--- config.mk ---
export PLATFORM = ihp-sg13g2
export DESIGN_NAME = fifo_rd_stream
export DESIGN_NICKNAME = d
export VERILOG_FILES = /design/src/rtl/fifo_rd_stream_pkg.sv /design/src/rtl/fifo_rd_stream_rd_out_buf.sv /design/src/rtl/fifo_rd_stream.sv
export SDC_FILE = /design/constraint.sdc
export NUM_CORES = 1
export LEC_CHECK = 0
export BUFFER_PORTS_ARGS = -buffer_cell sg13g2_buf_2
export CORE_UTILIZATION = 53
export CTS_CLUSTER_DIAMETER = 100
export DETAILED_ROUTE_END_ITERATION = 6
export PLACE_DENSITY = 0.85
export SYNTH_ARGS = -nofsm -noshare
export SYNTH_HDL_FRONTEND = slang
export SYNTH_SLANG_ARGS = --single-unit
--- constraint.sdc ---
create_clock -name rclk -period 1.7 [get_ports rclk]
set_clock_uncertainty 0.2 [all_clocks]
set_input_delay 0.34 -clock rclk [delete_from_list [all_inputs] [get_ports rclk]]
set_output_delay 0.34 -clock rclk [all_outputs]
set_load 0.02 [all_outputs]
--- src/rtl/fifo_rd_stream_pkg.sv ---
// Shared constants for the async FIFO read-side stream consumer.
// Holds parameter defaults and the legal read-latency encodings.
package fifo_pkg;

    localparam int DATA_WIDTH_DEF = 8;
    localparam int CNT_W_DEF      = 16;

    localparam int RD_LAT_COMB = 0;
    localparam int RD_LAT_REG  = 1;

    function automatic int buf_depth(input int rd_lat);
        return 2 + rd_lat;
    endfunction

endpackage

--- src/rtl/fifo_rd_stream_rd_out_buf.sv ---
// In-order circular skid buffer between FIFO pops and the m_* stream.
// Reports occupancy and presents the head entry combinationally.
module rd_out_buf #(
    parameter int DEPTH = 2,
    parameter int W     = 8,
    localparam int OW   = $clog2(DEPTH + 1),
    localparam int PW   = (DEPTH > 1) ? $clog2(DEPTH) : 1
) (
    input  logic          rclk,
    input  logic          rrst,
    input  logic          push,
    input  logic [W-1:0]  push_data,
    input  logic          pop,
    output logic [OW-1:0] occ,
    output logic [W-1:0]  head_data
);

    localparam logic [PW-1:0] LAST = PW'(DEPTH - 1);

    logic [W-1:0]  mem [DEPTH];
    logic [PW-1:0] head;
    logic [PW-1:0] tail;

    function automatic logic [PW-1:0] nxt(input logic [PW-1:0] p);
        return (p == LAST) ? '0 : p + 1'b1;
    endfunction

    assign head_data = mem[head];

    // Storage, pointers and occupancy; push and pop may share an edge
    always_ff @(posedge rclk or negedge rrst) begin
        if (!rrst) begin
            for (int i = 0; i < DEPTH; i++) mem[i] <= '0;
            head <= '0;
            tail <= '0;
            occ  <= '0;
        end else begin
            if (push) begin
                mem[tail] <= push_data;
                tail      <= nxt(tail);
            end
            if (pop) head <= nxt(head);
            unique case ({push, pop})
                2'b10:   occ <= occ + OW'(1);
                2'b01:   occ <= occ - OW'(1);
                default: occ <= occ;
            endcase
        end
    end

endmodule

--- src/rtl/fifo_rd_stream.sv ---
// Read-domain consumer: credit-gated FIFO pops feeding a valid/ready stream.
// Pops never depend on m_ready; buffer space is reserved before each pop.
module fifo_rd_stream
    import fifo_pkg::*;
#(
    parameter int DATA_WIDTH = DATA_WIDTH_DEF,
    parameter int RD_LAT     = RD_LAT_COMB,
    parameter int CNT_W      = CNT_W_DEF
) (
    input  logic                  rclk,
    input  logic                  rrst,
    input  logic                  rd_en,
    input  logic                  rempty,
    input  logic [DATA_WIDTH-1:0] rdata,
    output logic                  rinc,
    output logic                  m_valid,
    input  logic                  m_ready,
    output logic [DATA_WIDTH-1:0] m_data,
    output logic [CNT_W-1:0]      rd_count,
    output logic                  drained
);

    localparam int BUF_DEPTH = buf_depth(RD_LAT);
    localparam int OW        = $clog2(BUF_DEPTH + 1);

    logic [OW-1:0] occ;
    logic [OW-1:0] used;
    logic          infl;
    logic          push;
    logic          xfer;

    assign used    = occ + {{(OW-1){1'b0}}, infl};
    assign rinc    = rd_en & ~rempty & (used < OW'(BUF_DEPTH));
    assign m_valid = (occ != '0);
    assign xfer    = m_valid & m_ready;
    assign drained = rempty & (occ == '0) & ~infl;

    if (RD_LAT == RD_LAT_REG) begin : g_reg
        // A pop issued this cycle returns its data on the next edge
        always_ff @(posedge rclk or negedge rrst) begin
            if (!rrst) infl <= 1'b0;
            else       infl <= rinc;
        end
        assign push = infl;
    end else if (RD_LAT == RD_LAT_COMB) begin : g_comb
        assign infl = 1'b0;
        assign push = rinc;
    end else begin : g_bad
        $error("fifo_rd_stream: RD_LAT must be 0 or 1");
    end

    rd_out_buf #(
        .DEPTH (BUF_DEPTH),
        .W     (DATA_WIDTH)
    ) u_buf (
        .rclk      (rclk),
        .rrst      (rrst),
        .push      (push),
        .push_data (rdata),
        .pop       (xfer),
        .occ       (occ),
        .head_data (m_data)
    );

    // Delivered-word counter, wraps naturally
    always_ff @(posedge rclk or negedge rrst) begin
        if (!rrst)     rd_count <= '0;
        else if (xfer) rd_count <= rd_count + CNT_W'(1);
    end

endmodule

--- ihp-sg13g2_excerpts/config.mk ---
# Some lines of ihp-sg13g2/config.mk
# A value set with ?= is a default, which the design's own settings replace.
export DONT_USE_CELLS += \
sg13g2_lgcp_1 \
sg13g2_sighold \
sg13g2_slgcp_1 \
sg13g2_dfrbp_2
export IO_PLACER_V ?= Metal2
export IO_PLACER_H ?= Metal3
export MIN_ROUTING_LAYER    ?= Metal2
export MAX_ROUTING_LAYER    ?= Metal5
--- ihp-sg13g2_excerpts/tech.lef ---
# Some lines of ihp-sg13g2/lef/sg13g2_tech.lef
LAYER Metal2
  TYPE ROUTING ;
  DIRECTION VERTICAL ;
  PITCH 0.48 ;
  WIDTH 0.20 ;
END Metal2
LAYER Metal3
  TYPE ROUTING ;
  DIRECTION HORIZONTAL ;
  PITCH 0.42 ;
  WIDTH 0.20 ;
END Metal3
LAYER Metal4
  TYPE ROUTING ;
  DIRECTION VERTICAL ;
  PITCH 0.48 ;
  WIDTH 0.20 ;
END Metal4
LAYER Metal5
  TYPE ROUTING ;
  DIRECTION HORIZONTAL ;
  PITCH 0.42 ;
  WIDTH 0.20 ;
END Metal5
# Some lines of ihp-sg13g2/lef/sg13g2_stdcell.lef
SITE CoreSite
  CLASS CORE ;
  SIZE 0.48 BY 3.78 ;
END CoreSite
--- ihp-sg13g2_excerpts/setRC.tcl ---
# Some lines of ihp-sg13g2/setRC.tcl
# kohm/um and pF/um, for estimates until the routed wires are extracted.
set_layer_rc -layer Metal2 -resistance 2.53519E-03 -capacitance 1.69121E-04
set_layer_rc -layer Metal3 -resistance 1.54329E-03 -capacitance 1.82832E-04
set_layer_rc -layer Metal4 -resistance 6.31424E-04 -capacitance 1.66454E-04
set_layer_rc -layer Metal5 -resistance 6.84051E-04 -capacitance 8.57431E-05
set_wire_rc -signal -resistance 2.07259E-03 -capacitance 1.73072E-04
set_wire_rc -clock -resistance 2.48603E-03 -capacitance 1.44812E-04
--- ihp-sg13g2_excerpts/cells.lib ---
/* An excerpt, not the whole library; the values are those that the flow read. It holds, for a
   selection of cell families, the type with the most instances after synthesis (run 1). Some cells
   of the worst setup path after layout (run 1) are included. Delay tables are given for some arcs
   of that path, cut to the rows and columns near its slews and loads. Of an arc's conditions, only
   those that set its delay on the path are kept. Other cells, attributes and tables are omitted. */
/* ihp-sg13g2/lib/sg13g2_stdcell_typ_1p20V_25C.lib */
library (sg13g2_stdcell_typ_1p20V_25C) {
  delay_model : table_lookup;
  capacitive_load_unit (1,pf);
  leakage_power_unit : "1pW";
  time_unit : "1ns";
  voltage_unit : "1V";
  nom_temperature : 25;
  nom_voltage : 1.2;
  operating_conditions (sg13g2_stdcell_typ_1p20V_25C) {
    process : 1;
    temperature : 25;
    voltage : 1.2;
  }
  lu_table_template (TIMING_DELAY_7x7ds1) {
    variable_1 : input_net_transition;
    variable_2 : total_output_net_capacitance;
  }
  cell (sg13g2_buf_1) {
    area : 7.2576;
    pin (X) {
      direction : "output";
      function : "A";
      max_capacitance : 0.3;
      timing () {
        related_pin : "A";
        timing_sense : positive_unate;
        timing_type : combinational;
        cell_rise (TIMING_DELAY_7x7ds1) {
          index_1 ("0.174, 0.3294, 0.6408");
          index_2 ("0.001, 0.0234");
          values ( \
            "0.103788, 0.170779", \
            "0.132908, 0.202704", \
            "0.172056, 0.249008" \
          );
        }
      }
    }
    pin (A) {
      direction : "input";
      capacitance : 0.00226339;
      rise_capacitance : 0.00229273;
      fall_capacitance : 0.00223405;
    }
  }
  cell (sg13g2_buf_2) {
    area : 9.072;
    pin (X) {
      direction : "output";
      function : "A";
      max_capacitance : 0.6;
      timing () {
        related_pin : "A";
        timing_sense : positive_unate;
        timing_type : combinational;
        cell_fall (TIMING_DELAY_7x7ds1) {
          index_1 ("0.0186, 0.0966, 0.174");
          index_2 ("0.001, 0.0468");
          values ( \
            "0.0610477, 0.122568", \
            "0.0973287, 0.160149", \
            "0.121182, 0.185907" \
          );
        }
      }
    }
    pin (A) {
      direction : "input";
      capacitance : 0.00261926;
      rise_capacitance : 0.002663;
      fall_capacitance : 0.00257552;
    }
  }
  cell (sg13g2_dfrbpq_1) {
    area : 48.9888;
    cell_leakage_power : 510.516;
    pin (Q) {
      direction : "output";
      function : "IQ";
      max_capacitance : 0.3;
      timing () {
        related_pin : "CLK";
        timing_sense : non_unate;
        timing_type : rising_edge;
        cell_rise (TIMING_DELAY_7x7ds1) {
          index_1 ("0.0186, 0.0966");
          index_2 ("0.039, 0.0648, 0.108");
          values ( \
            "0.264872, 0.336742, 0.456284", \
            "0.303134, 0.374646, 0.494267" \
          );
        }
      }
    }
    pin (CLK) {
      direction : "input";
      capacitance : 0.00276968;
      rise_capacitance : 0.00296935;
      fall_capacitance : 0.00253673;
    }
    pin (D) {
      direction : "input";
      capacitance : 0.00141962;
      rise_capacitance : 0.00140953;
      fall_capacitance : 0.00142972;
    }
    pin (RESET_B) {
      direction : "input";
      capacitance : 0.00508666;
      rise_capacitance : 0.00509659;
      fall_capacitance : 0.00507838;
    }
    ff (IQ,IQN) {
      clear : "RESET_B'";
      clocked_on : "CLK";
      next_state : "D";
    }
  }
  cell (sg13g2_mux2_1) {
    area : 18.144;
    cell_leakage_power : 246.339;
    pin (X) {
      direction : "output";
      function : "(!S*A0)+(S*A1)";
      max_capacitance : 0.3;
      timing () {
        related_pin : "S";
        timing_sense : negative_unate;
        timing_type : combinational;
        when : "(A0 * !A1)";
        cell_fall (TIMING_DELAY_7x7ds1) {
          index_1 ("0.0186, 0.0966");
          index_2 ("0.001, 0.0234");
          values ( \
            "0.138607, 0.204684", \
            "0.171992, 0.237997" \
          );
        }
      }
    }
    pin (A0) {
      direction : "input";
      capacitance : 0.00278055;
      rise_capacitance : 0.00282301;
      fall_capacitance : 0.00273808;
    }
    pin (A1) {
      direction : "input";
      capacitance : 0.00288461;
      rise_capacitance : 0.0029269;
      fall_capacitance : 0.00284232;
    }
    pin (S) {
      direction : "input";
      capacitance : 0.00505031;
      rise_capacitance : 0.00509659;
      fall_capacitance : 0.00500403;
    }
  }
  cell (sg13g2_nand2_1) {
    area : 7.2576;
    cell_leakage_power : 81.2456;
    pin (Y) {
      direction : "output";
      function : "!(A*B)";
      max_capacitance : 0.3;
    }
    pin (A) {
      direction : "input";
      capacitance : 0.00288593;
      rise_capacitance : 0.00292764;
      fall_capacitance : 0.00284422;
    }
    pin (B) {
      direction : "input";
      capacitance : 0.00297812;
      rise_capacitance : 0.00309603;
      fall_capacitance : 0.0028602;
    }
  }
  cell (sg13g2_xnor2_1) {
    area : 14.5152;
    cell_leakage_power : 194.767;
    pin (Y) {
      direction : "output";
      function : "!(A^B)";
      max_capacitance : 0.3;
    }
    pin (A) {
      direction : "input";
      capacitance : 0.00562179;
      rise_capacitance : 0.00565498;
      fall_capacitance : 0.0055886;
    }
    pin (B) {
      direction : "input";
      capacitance : 0.00508831;
      rise_capacitance : 0.00510961;
      fall_capacitance : 0.00506701;
    }
  }
}
== Yosys cells after proc, flatten, opt, wreduce, memory -nomap -nowiden ==
Index checks and enable logic that the tools add are counted.
Word-level totals
  output and inout bits: 27
  bits in registers: 36
  word-level logic and storage cells: 37
  bits of input ports: 13
Operators by class
  $lt $le $gt $ge: 4
  bitwise logic cells: 7
  eq/ne operators: 2
  reductions and logical operators: 4
  $add $sub $neg: 5
  mux-type cells: 9
Operators with widths (count)
  two-way mux 8 bit: 4
  adder 16 x 1 -> 16 bit (second input constant): 1
  bitwise mux 16 bit: 1
  demux 8 bit (select 1 bit): 1
  AND 1 bit: 4
  >= comparator 2 bit (second input constant): 2
  inverter 1 -> 2 bit: 2
  case mux 2 bit (2 select lines): 1
  nonzero test 2 bit: 2
  adder 1 bit (second input constant): 2
  adder 2 x 1 -> 2 bit (second input constant): 1
  == test 2 x 1 -> 1 bit (second input constant): 1
  == test 2 bit (second input constant): 1
  zero test 2 bit: 1
  < comparator 2 x 1 -> 1 bit (second input constant): 1
  < comparator 2 bit (second input constant): 1
  two-way mux 1 bit: 2
  subtractor 2 x 1 -> 2 bit (second input constant): 1
  logical AND 1 bit: 1
  inverter 1 bit: 1

== Logic depth before layout (Yosys ltp) ==
Gate-level depths: netlist (run 1).
  depth after elaboration: 6
  depth in mapped cells: 5
  depth with buffers taken out: 4

== Hierarchy ==
A second synthesis (run 1) with hierarchy kept.
Second synthesis, totals
  cell total of the unflattened synthesis: 118
  area, all modules: 2864.9 um2
By module, submodules not included
  rd_out_buf: instances 1, cells each 56, area an instance 1574.9 um2, sequential area each 979.8 um2
  fifo_rd_stream: instances 1, cells each 62, area an instance 1290.0 um2, sequential area each 783.8 um2

== Least setup slack after synthesis (run 1) ==
No wires, ideal clock.
  path type: input-to-reg
  start point: in rempty
  end point: reg u_buf.mem[0] (netlist bit)
  cell stages on the path: 5
  path buffers: 1
  data arrival time: 1.157 ns
  setup slack: 0.222 ns
  library setup time: 0.122 ns
  required time: 1.378 ns
  cells stage by stage: nand2b_1 > nor2_1 > and2_1 > buf_2 > mux2_1
Between the ends
  word-level cells in the longest chain between the ends: 3
RTL lines
  from (decl): line fifo_rd_stream.sv:13  | input logic rempty,
  inverter 1 bit: line fifo_rd_stream.sv:33  | assign rinc = rd_en & ~rempty & (used < OW'(BUF_DEPTH));
  AND 1 bit (2 in series): line fifo_rd_stream.sv:33
  via rinc: line fifo_rd_stream.sv:15  | output logic rinc,
  to (signal, indexed assignment): line fifo_rd_stream_rd_out_buf.sv:39  | mem[tail] <= push_data;
  to (decl): line fifo_rd_stream_rd_out_buf.sv:20  | logic [W-1:0] mem [DEPTH];
The timed path passes the listed nets, and every way through them passes these cells.
A chain may end at the register's enable or synchronous reset.

== Worst setup path after layout (run 1) ==
  start point: reg u_buf.head
  end point: out m_data[6]
Between the ends
  word-level cells in the longest chain between the ends: 4
RTL lines
  from (decl): line fifo_rd_stream_rd_out_buf.sv:21  | logic [PW-1:0] head;
  from (signal assigned): line fifo_rd_stream_rd_out_buf.sv:42  | if (pop) head <= nxt(head);
  inverter 1 -> 2 bit (implied by the code): line fifo_rd_stream_rd_out_buf.sv:28  | assign head_data = mem[head];
  two-way mux 8 bit (implied by the code) (3 in series): line fifo_rd_stream_rd_out_buf.sv:28
  to (decl): line fifo_rd_stream.sv:18  | output logic [DATA_WIDTH-1:0] m_data,
No other way between the ends. The select of a mux whose other input is x is not followed.

== Cells and area after synthesis (run 1), for the excerpt's cell types ==
Instances and area
  dfrbpq_1: count 36, area of all instances 1763.6 um2
  mux2_1: count 25, area of all instances 453.6 um2
  xnor2_1: count 15, area of all instances 217.7 um2
  nand2_1: count 7, area of all instances 50.8 um2
  buf_2: count 1, area of all instances 9.1 um2
  buf_1: count 1, area of all instances 7.3 um2
  types not in the excerpt (14): count 32, area of all instances 324.8 um2
  total: count 117, area of all instances 2826.8 um2

== Cell delays on the worst setup path of the routed design (run 1) ==
With extracted wires. A load is pins plus wire; the timer also models wire resistance, so a delay can differ from the table's value at that load.
Start of the path
  path type: reg-to-output
  clock arrival at the launching flip-flop: 0.2166 ns
Arc by arc
  dfrbpq_1: arc CLK -> Q, edges rise -> rise, input wire delay 0.0000 ns, slew at the input 0.0406 ns, load 0.0502 pF, cell delay 0.3065 ns, output arrival 0.5231 ns
  buf_1: arc A -> X, edges rise -> rise, input wire delay 0.0006 ns, slew at the input 0.2076 ns, load 0.0203 pF, cell delay 0.1681 ns, output arrival 0.6918 ns
  mux2_1: arc S -> X, edges rise -> fall, input wire delay 0.0002 ns, slew at the input 0.0921 ns, load 0.0043 pF, cell delay 0.1797 ns, output arrival 0.8717 ns
  buf_2: arc A -> X, edges fall -> fall, input wire delay 0.0000 ns, slew at the input 0.0384 ns, load 0.0218 pF, cell delay 0.0982 ns, output arrival 0.9699 ns
End of the path
  data arrival time: 0.9702 ns
  required time: 1.1600 ns
  setup slack: 0.1898 ns

==> summary by stage, run 1 <==
Clock tree
The clock input transition at the sequential cells of the worst setup and hold paths is 0.04 ns. The number of gates resized after cts is 0. After clock tree synthesis, the flow added hold-fix buffers numbering 0. The insertion delay of the later-clocked pin in the worst-skew pair is 0.22 ns. After clock tree synthesis, the setup repair step added 0 buffers.

TritonCTS built the clock tree. The number of clock buffers added by TritonCTS is 9. The clock tree root buffer cell is buf_4. The longest clock path from root to sink contains 2 buffers.

CTS built an H-tree with a depth of 3. The clock sink count is 36.

Synthesis
After synthesis, the mean cell area works out to 24.2 um^2. Sorting the synthesized cells by area gives the leading types as dfrbpq_1, mux2_1, xnor2_1. dfrbpq_1 is the most common cell in the netlist. The commonest cells after synthesis are dfrbpq_1, mux2_1, xnor2_1, nand2_1, nand3_1.

The cell area that synthesis handed to floorplanning was 2830 um^2. The portion of the post-synthesis area used by sequential elements is 62.4%. Synthesis produced 117 cells. The synthesized design devotes to its leading area cell type 62.4% of total area.

In this run, distinct cell masters in the synthesized netlist total 20. The synthesized net count is 130. Among all flip-flop cells after synthesis, the most frequent one is dfrbpq_1. The flop and latch count out of synthesis is 36. Of all cell types, the one taking the most synthesized area is dfrbpq_1.

The number of warnings issued by yosys is 1.

Routing
The via density per instance is 5.83. The vias after detailed routing is 1032. In the routed design, unresolved DRC markers number 0. The total length of routed wires is 4720 um. The pre-antenna-repair detailed-routing pass consisted of 4 iterations. After detailed routing, the average wire length per cell comes to 26.7 um.

The number of routed nets with antenna violations is 0. The number of DRC markers in iteration 0 is 50.

Worst setup path
The startpoint identified for the worst register-to-register timing path is u_buf.occ[1]$_DFFE_PN0P_. The peak fanout along the critical path is 7. On the worst path, the slowest cell contributes a delay of 0.31 ns. Data on the critical path is required at its endpoint by 1.16 ns. STA classifies the critical path endpoint as a primary output.

The critical path data arrival time is 0.97 ns. Traced cell by cell, the critical path runs through buf_1 -> mux2_1 -> buf_2. The slowest stage cell on the critical path is dfrbpq_1.

The critical path start-end classification is reg2out. The top cell family by delay on the critical path is flip-flops. The count of buffer and inverter cells on the critical path is 2.

STA classifies the critical path startpoint as a flop. The start point of the critical path is u_buf.head$_DFFE_PN0P_.

Finish
The share of cells above drive strength 1 is 28.8%. The layout overhead on the synthesized area is 19.9%. The final instance area is 3390 um^2. The diode insertion count for antenna repair is 0. The number of fill cells is 228. The fraction of the core area covered by cells at the end of the flow is 68.7%.

The final net count is 188.

Pwr
In this run the power density over the cells is 844 nW/um^2. The total design power is 0.00286 W. The worst IR drop on VDD is 5260 uV. For this design the static power due to leakage is 117 nW.

Floorplanning
The placeable core area is 4930 um^2. The die area is 11700 um^2. The boundary pin count is 40. The initial standard-cell utilization of the core is 57.3%. The number of core rows is 18. The die height is 108 um.

During tapcell insertion the tool placed 0 well taps. The die is 108 um wide.

Place
Once detailed placement completed, the half-perimeter wirelength came to 3700 um. The cell area after placement is 3240 um^2. The number of buffer cells added on primary ports is 39.

The final RePlAce weighted congestion is 0.496.

Hold path
The tightest min-delay check is of the reg2reg type. The worst hold path begins at rd_count[15]$_DFFE_PN0P_.

Outcome
The flow ran to the end, and the final reports show no timing, DRC or antenna violations.

STA
The headroom to the max-slew limit is 90.1%. Dividing the final minimum period by the clock period gives 88.8%. The fmax is 0.662 GHz. Setup violations remaining at the end of the flow were counted as 0. The number of max-fanout violations in the final report is 0. The final count of hold timing violations is 0. The slew of the pin with the lowest slew margin is 0.247 ns. The final critical delay including setup and external delays is 1.51 ns. The total negative slack for setup checks is 0 ns. Setup repair after global routing left no endpoint under its margin. The number of pins with negative max-slew slack in the final report is 0.

GRT
The via count of the first global-routing pass is 1153. For this run, the total global-route usage over all layers was measured as 5.85%. The wire length of the first global-routing pass is 7470 um. The pin count of the biggest net entering global routing is 9. The number of antenna violations at the first check in global routing is 0. Global routing finished with a remaining overflow of 0.

Run
Max-cap violations in this run came to 0.
## flip-flops by register name, indices dropped and copies added (netlist names)
register / cells
rd_count: 16
u_buf.head: 1
u_buf.mem: 16
u_buf.occ: 2
u_buf.tail: 1
## power by group
| group | internal, W | switching [W] |
|---|---|---|
| sequential | 0.00156 | 0.000154 |
| clock | 0.000201 | 0.000194 |
| combinational | 0.000400 | 0.000347 |
| total | 0.00217 | 0.000695 |
## path summary, 6_finish.rpt
| check | to | slack [ns] | cells past startpoint |
|---|---|---|---|
| max | m_data[6] | 0.19 | 3 |
| min | rd_count[15]$_DFFE_PN0P_ | 0.09 | 1 |
| max reg2reg | rd_count[15]$_DFFE_PN0P_ | 0.32 | 5 |
| min reg2reg | rd_count[15]$_DFFE_PN0P_ | 0.09 | 1 |
| max in group asynchronous | u_buf.mem[12]$_DFFE_PN0P_ | 0.85 | 2 |
| min in group asynchronous | rd_count[4]$_DFFE_PN0P_ | 0.14 | 1 |
## layout by cell type, fill, tap and decap left out, drive strengths merged
master,instances
inv,8
nand4,3
xnor2,15
dfrbpq,36
and2,1
nor2,3
a21oi,1
xor2,3
or2,1
nand2b,1
nand2,7
and4,2
o21ai,4
nor3,2
mux2,25
buf,58
nand3,6
nor4,1
## final cells by class
type / count / area [um^2] / share of cell area [%]
clock buffers: 9 / 131 / 3.85
repair buffers: 49 / 426 / 12.6
flip-flops and latches: 36 / 1760 / 52.0
inverters: 4 / 21.8 / 0.642
clock inverters: 4 / 21.8 / 0.642
multi-input cells: 75 / 1030 / 30.2
## per-stage QoR
step	worst slack (ns)	hold WS (ns)	std cells
after detailed placement	0.190	0.0746	164
after CTS	0.168	0.0932	177
after global routing	0.119	0.0959	177
after global placement	0.240	0.0736	164
final	0.190	0.0936	177
after floorplan	0.222	0.0754	117
## logic make-up after synthesis
family	after synthesis	share of synthesized area [%]
DFF	36	62.4
muxes	25	16.0
buffers and inverters	6	1.35
AOI/OAI and AO/OA	5	1.60
xor gates and xnor gates	18	9.24
and+or+nand+nor	27	9.37
## layer usage
| metal | global-route usage, % | wire length (um) |
|---|---|---|
| Metal5 | 0 | 0 |
| Metal2 | 15.2 | 2660 |
| Metal3 | 8.99 | 2040 |
| Metal4 | 0 | 28 |
Power figures use the tool's default switching activity.
==> inputs of run 2 (changes only) <==
- CORE_UTILIZATION: 53 -> 57
- PLACE_DENSITY: 0.85 -> 0.9
- SYNTH_HIERARCHICAL: unset -> 1
- clock period: 1.7 -> 1.8 ns (I/O delays scaled with it)
==> summary by stage, run 2 <==
Outcome
The run finished with clean final reports.

STA
Setup repair after global routing left no endpoint under its margin. The headroom to the max-slew limit came to 86.4% (-3.7 points). The slew of the pin with the lowest slew margin is 0.340 ns (+0.0930 ns).

The total negative slack for setup checks is 0 ns (unchanged). Dividing the final minimum period by the clock period gives 85.2%. The number of pins with negative max-slew slack in the final report is 0 (unchanged). The worst hold-check slack is 0.0879 ns (-0.00569 ns). The final count of hold timing violations came to 0 (unchanged). The final critical delay including setup and external delays is 1.53 ns. The final setup violation count is 0 (unchanged). The number of max-fanout violations in the final report was 0 (unchanged).

Based on the critical path, the design can be clocked at up to 0.652 GHz.

Floorplanning
The number of well-tap cells placed was 0 (unchanged). The floorplan die width is 106 um (-2.0%). The die height came to 106 um (-2.0%). The number of core rows is 18 (unchanged).

The placeable core area is 4800 um^2 (-2.6%). The boundary pin count is 40 (unchanged). The initial standard-cell utilization of the core is 59.7% (+2.4 points).

The die area is 11200 um^2 (-3.9%).

Routing
The wire length on Metal2 came to 2540 um (-4.3%). The routed length on Metal4 is 25 um (-11%). The vias after detailed routing is 1027 (-0.48%). The via density per instance is 5.84 (about the same). The post-route DRC violation count is 0 (unchanged). The total length of routed wires was 4600 um (-2.6%). The number of DRC markers in iteration 0 is 27 (-46%). The number of detailed-routing iterations run before antenna repair is 4 (unchanged). The mean routed wirelength per cell was 26.1 um (-2.1%). The number of routed nets with antenna violations is 0 (unchanged). The routed wire length on Metal3 was 2030 um (-0.25%).

Synthesis
The average instance area after synthesis came to 24.3 um^2 (+0.49%). The synthesized net count is 131 (+0.77%). The cell area after synthesis was 2860 um^2 (+1.3%). The unique cell type count in the Yosys netlist came to 23 (+15%). Yosys attributes the largest share of cell area to dfrbpq_1, mux2_1, xnor2_1.

The area share of the largest cell type after synthesis is 61.6% (-0.83 points). The portion of the post-synthesis area used by sequential elements was 61.6% (-0.83 points). Ranked by instance count, the synthesized netlist is headed by dfrbpq_1, mux2_1, xnor2_1, xor2_1.

The main flop type after synthesis is dfrbpq_1. The instance count of the mapped netlist came to 118 (+0.85%). The cell type contributing the most total cell area after synthesis is dfrbpq_1.

In the post-synthesis netlist, the cell with the most instances is dfrbpq_1. The flop and latch count out of synthesis came to 36 (unchanged). The number of warnings issued by yosys is 4 (+3).

Worst setup path
The critical path is of the reg2out type. The peak fanout along the critical path is 5 (-2). STA classifies the critical path endpoint as a primary output.

Traced cell by cell, the critical path runs through buf_1 -> mux2_1 -> buf_2. The data required time at the worst endpoint came to 1.24 ns (+0.08 ns). The slowest stage cell on the critical path is dfrbpq_1.

The delay contributed by the slowest stage of the critical path came to 0.26 ns (-0.05 ns). The top cell family by delay on the critical path is buffers and inverters. The count of buffer and inverter cells on the critical path was 2 (unchanged). The startpoint kind of the worst setup timing path is a flop. The critical path data arrival time is 0.97 ns (about the same).

Place
The number of buffer cells added on primary ports is 39 (unchanged). The placed wire-length estimate is 3570 um (-3.6%). The final RePlAce weighted congestion is 0.490 (-1.3%).

Finish
The area taken by multi-input logic gates came to 1030 um^2 (+0.88%). From synthesis to final layout, the design area changed by 18.6%. The fraction of the core area covered by cells at the end of the flow is 70.7% (+2.0 points). The diode insertion count for antenna repair is 0 (unchanged). The final net count is 187 (-0.53%). The largest registers in the layout are rd_count (16), u_buf/mem (16), u_buf/occ (2). The number of fill cells came to 207 (-9.2%). The area of all sequential standard cells is 1760 um^2 (unchanged). In the layout the commonest cells are buf_2, dfrbpq_1, mux2_1. The most common cell after layout, fill and taps aside is buf_2. The share of cells above drive strength 1 is 30.1% (+1.3 points).

Clock tree
The clock sink count is 36 (unchanged). The clock tree from TritonCTS is done. The clock tree root buffer cell is buf_4. The number of CTS-inserted buffers is 9 (unchanged). The insertion delay of the later-clocked pin in the worst-skew pair is 0.21 ns (about the same). The clock input transition at the sequential cells of the worst setup and hold paths is 0.04 ns (about the same). The number of buffers on the longest clock path is 2 (unchanged).

The count of buffers added by post-CTS timing repair for setup was 0 (unchanged). The number of buffers inserted for hold repair after clock tree synthesis is 0 (unchanged). The depth of the CTS H-tree is 3 (unchanged).

The number of gates resized after cts is 0 (unchanged).

Pwr
The share of total power consumed by net switching came to 24.0% (-0.33 points). The switching power of the nets was 0.000649 W (-6.6%). The power share of the clock group is 13.7% (about the same). The leakage power figure is 111 nW (-5.2%).

The share of total power in sequential cells was 60.1% (about the same). The power density over the cells is 797 nW/um^2 (-5.5%). The worst IR drop on VDD is 5660 uV (+7.6%). The total design power is 0.00271 W (-5.3%).

The design internal power is 0.00206 W (-4.9%). The power share of the combinational group is 26.3% (+0.2 points).

GRT
The overall track demand over capacity in global routing is 6.20% (+0.35 points). The overall overflow remaining after global route was 0 (unchanged). The number of antenna violations at the first check in global routing is 0 (unchanged). The via count of the first global-routing pass is 1161 (+0.69%). The pin count of the biggest net entering global routing is 9 (unchanged).

The wire length of the first global-routing pass is 7280 um (-2.6%).

Run
The count of maximum capacitance violations is 0 (unchanged).

Hold path
The min-delay analysis places its worst path in the category reg2reg.
==> run 2: stage by stage <==
step                cell area [um^2]  cells  worst slack, ns
finish                          3400    176            0.266
global route                    3400    176            0.192
CTS                             3400    176            0.242
detailed placement              3240    163            0.193
global placement                3240    163            0.244
floorplan                       2860    118            0.159
==> run 2: worst register-to-register path: stages, from the launching register on <==
cell and delay, ns:
dfrbpq_1 0.23, o21ai_1 0.18, nor4_2 0.35, buf_1 0.17, nand3_1 0.11, xnor2_1 0.10
==> run 2: logic make-up (layout without fill, tap and decap cells) <==
family                    count (synthesis)  count (layout)  share of synthesized area [%]
AOI/OAI and AO/OA                         2               2                          0.633
DFF                                      36              36                           61.6
muxes                                    24              24                           15.2
buffers and inverters                     8              66                           2.34
and+or+nand+nor                          27              27                           9.63
xor gates and xnor gates                 21              21                           10.6
==> run 2: final timing paths <==
check	startpoint	endpoint	slack, ns	depth (start not counted)
hold / removal	rd_count[15]$_DFFE_PN0P_	rd_count[15]$_DFFE_PN0P_	0.09	1
max in group asynchronous	rrst	rd_count[15]$_DFFE_PN0P_	0.79	3
setup reg to reg	u_buf/occ[0]$_DFFE_PN0P_	rd_count[8]$_DFFE_PN0P_	0.34	5
hold reg to reg	rd_count[15]$_DFFE_PN0P_	rd_count[15]$_DFFE_PN0P_	0.09	1
min in group asynchronous	rrst	u_buf/occ[1]$_DFFE_PN0P_	0.16	1
setup / recovery	u_buf/head$_DFFE_PN0P_	m_data[2]	0.27	3
==> run 2: layout make-up <==
cell class              count  share of cell area [%]
repair buffers             48                    12.3
clock buffers               9                    3.85
clock inverters             4                   0.641
inverters                   5                   0.801
flip-flops and latches     36                    51.9
multi-input cells          74                    30.4
==> run 2: layer usage <==
metal   share of wire (%)  global-route usage, %  vias up
Metal5                  0                      0        -
Metal4               0.54                      0        0
Metal3                 44                   9.67        6
Metal2                 55                   15.9      474
Metal1                  -                      -      547
==> run 2: power by group through the flow <==
| stage | Clock (W) | Sequential (W) | Combinational, W |
|---|---|---|---|
| after floorplan | 0 | 0.00162 | 0.000472 |
| after global placement | 0 | 0.00162 | 0.000703 |
| after detailed placement | 0 | 0.00164 | 0.000720 |
| after CTS | 0.000380 | 0.00163 | 0.000725 |
| after global routing | 0.000413 | 0.00165 | 0.000771 |
| final | 0.000370 | 0.00163 | 0.000712 |
==> inputs of run 3 (changes only) <==
- CORE_MARGIN: unset -> 24
- clock period: 1.8 -> 1.9 ns (I/O delays scaled with it)
==> summary by stage, run 3 (synthesis results as in run 2) <==
Pwr
The power density over the cells came to 758 nW/um^2 (-5.0%). The leakage power figure was 111 nW (+0.32%). The worst IR drop on VDD is 5930 uV (+4.7%).

Finish
The final net count was 186 (-0.53%). The diode insertion count for antenna repair was 0 (unchanged). The most common cell after layout, fill and taps aside is buf_2. The library cells used most frequently in the layout, excluding fill and tap cells, are buf_2, dfrbpq_1, mux2_1. The area growth from synthesis to layout is 18.4%. The share of cells above drive strength 1 is 30.9% (+0.74 points). The largest registers in the layout are rd_count (16), u_buf/mem (16), u_buf/occ (2).

The number of fill cells is 205 (-0.97%).

STA
The post-layout worst setup margin is 0.337 ns (+0.0706 ns). The slew of the pin with the lowest slew margin came to 0.378 ns (+0.0375 ns). The final cycle utilization of the critical path is 82.3%. The fmax is 0.640 GHz. The number of pins with negative max-slew slack in the final report is 0 (unchanged). The final count of hold timing violations is 0 (unchanged). The total negative slack for setup checks came to 0 ns (unchanged).

The final setup violation count is 0 (unchanged). The number of max-fanout violations in the final report was 0 (unchanged). Setup repair after global routing left no endpoint under its margin.

The worst path needs 1.56 ns of the cycle, external delays included. The headroom to the max-slew limit is 84.9% (-1.5 points).

Routing
The total length of routed wires is 4870 um (+5.8%). The routed wire length on Metal3 is 2060 um (+1.3%). The uppermost signal routing layer after detailed routing is Metal4. The number of DRC markers in iteration 0 is 85 (+210%). The post-route DRC violation count is 0 (unchanged). The routed length on Metal4 is 24 um (-4.0%). The number of detailed-routing iterations run before antenna repair is 4 (unchanged).

The vias after detailed routing is 1019 (-0.78%). The mean routed wirelength per cell is 27.8 um (+6.4%). The wire length on Metal2 is 2780 um (+9.6%).

The number of routed nets with antenna violations is 0 (unchanged). The via density per instance is 5.82 (-0.21%).

Clock tree
The number of CTS-inserted buffers was 9 (unchanged). The number of gates resized after cts is 0 (unchanged). The clock sink count is 36 (unchanged).

CTS placed an instance of buf_4 at the clock tree root. The number of buffers inserted for hold repair after clock tree synthesis is 0 (unchanged). The depth of the CTS H-tree is 3 (unchanged). The count of buffers added by post-CTS timing repair for setup is 0 (unchanged). The insertion delay of the later-clocked pin in the worst-skew pair was 0.22 ns (about the same). TritonCTS built the clock tree.

The number of buffers on the longest clock path is 2 (unchanged). The clock input transition at the sequential cells of the worst setup and hold paths is 0.04 ns (about the same).

Floorplanning
The die height is 119 um (+12%). The die area came to 14100 um^2 (+26%). The number of core rows was 18 (unchanged).

The initial standard-cell utilization of the core is 59.7% (unchanged). The number of well-tap cells placed is 0 (unchanged). The placeable core area is 4800 um^2 (unchanged).

The boundary pin count came to 40 (unchanged). The floorplan die width is 119 um (+12%).

Worst setup path
The worst setup path is launched from a flop. The data required time at the worst endpoint is 1.32 ns (+0.08 ns). The critical path data arrival time is 0.98 ns (about the same).

The count of buffer and inverter cells on the critical path is 2 (unchanged). The slowest stage cell on the critical path is dfrbpq_1. The peak fanout along the critical path is 6 (+1). Walking the worst path, the cells encountered are buf_1 -> mux2_1 -> buf_2.

The setup path with the least slack is of type reg2out. Grouping stages by cell kind, the critical path spends the most delay in buffers and inverters. The delay contributed by the slowest stage of the critical path is 0.28 ns (+0.02 ns). The sort of element at the end of the critical path is a primary output.

GRT
The pin count of the biggest net entering global routing came to 9 (unchanged). The overall overflow remaining after global route is 0 (unchanged). The via count of the first global-routing pass came to 1135 (-2.2%).

The overall track demand over capacity in global routing is 5.07% (-1.1 points). The wire length of the first global-routing pass came to 7700 um (+5.7%). The number of antenna violations at the first check in global routing came to 0 (unchanged).

Hold path
The min-delay analysis places its worst path in the category reg2reg.

Run
The count of maximum capacitance violations is 0 (unchanged).

Place
The final RePlAce weighted congestion came to 0.519 (+5.9%). The number of buffer cells added on primary ports was 39 (unchanged). The placed wire-length estimate is 3910 um (+9.6%). The pre-CTS setup slack came to 0.251 ns (+0.0580 ns).

Outcome
The flow ran to the end, and the final reports show no timing, DRC or antenna violations.
-- run 3: cell types whose count changed in the layout (fill, tap and decap cells not counted) --
cell,change
buf_1,-2
buf_2,+1
-- run 3: final timing paths --
kind	start	endpoint	slack, ns	cells after the start
hold reg to reg	rd_count[15]$_DFFE_PN0P_	rd_count[15]$_DFFE_PN0P_	0.09	1
max in group asynchronous	rrst	rd_count[7]$_DFFE_PN0P_	0.88	3
setup / recovery	u_buf/head$_DFFE_PN0P_	m_data[2]	0.34	3
hold / removal	rd_count[15]$_DFFE_PN0P_	rd_count[15]$_DFFE_PN0P_	0.09	1
min in group asynchronous	rrst	u_buf/occ[0]$_DFFE_PN0P_	0.20	1
setup reg to reg	u_buf/occ[0]$_DFFE_PN0P_	rd_count[8]$_DFFE_PN0P_	0.38	5
-- run 3: routing by layer --
layer | track usage [%] | up-vias
Metal5 | 0 | -
Metal3 | 7.58 | 2
Metal2 | 13.4 | 474
Metal1 | - | 543
Metal4 | 0 | 0
-- run 3: cell type report --
class | instances | area (um^2) | area share, %
clock buffer | 9 | 131 | 3.85
clock inverter | 4 | 21.8 | 0.642
inverter | 5 | 27.2 | 0.803
multi-input combinational | 74 | 1030 | 30.5
sequential | 36 | 1760 | 52.0
timing repair buffer | 47 | 414 | 12.2
-- run 3: report_power, final --
group	internal (W)	switching, W
Combinational	0.000367	0.000311
Sequential	0.00140	0.000136
Clock	0.000180	0.000172
Total	0.00195	0.000619
-- run 3: per-stage QoR --
stage	area [um^2]	power (W)	util, %	std cells	hold slack (ns)
floorplan	2860	0.00199	-	118	0.0757
global placement	3240	0.00221	67.5	162	0.0729
detailed placement	3240	0.00224	67.5	162	0.0778
CTS	3390	0.00259	70.6	175	0.0899
global route	3390	0.00270	70.6	175	0.108
finish	3390	0.00257	70.6	175	0.0857
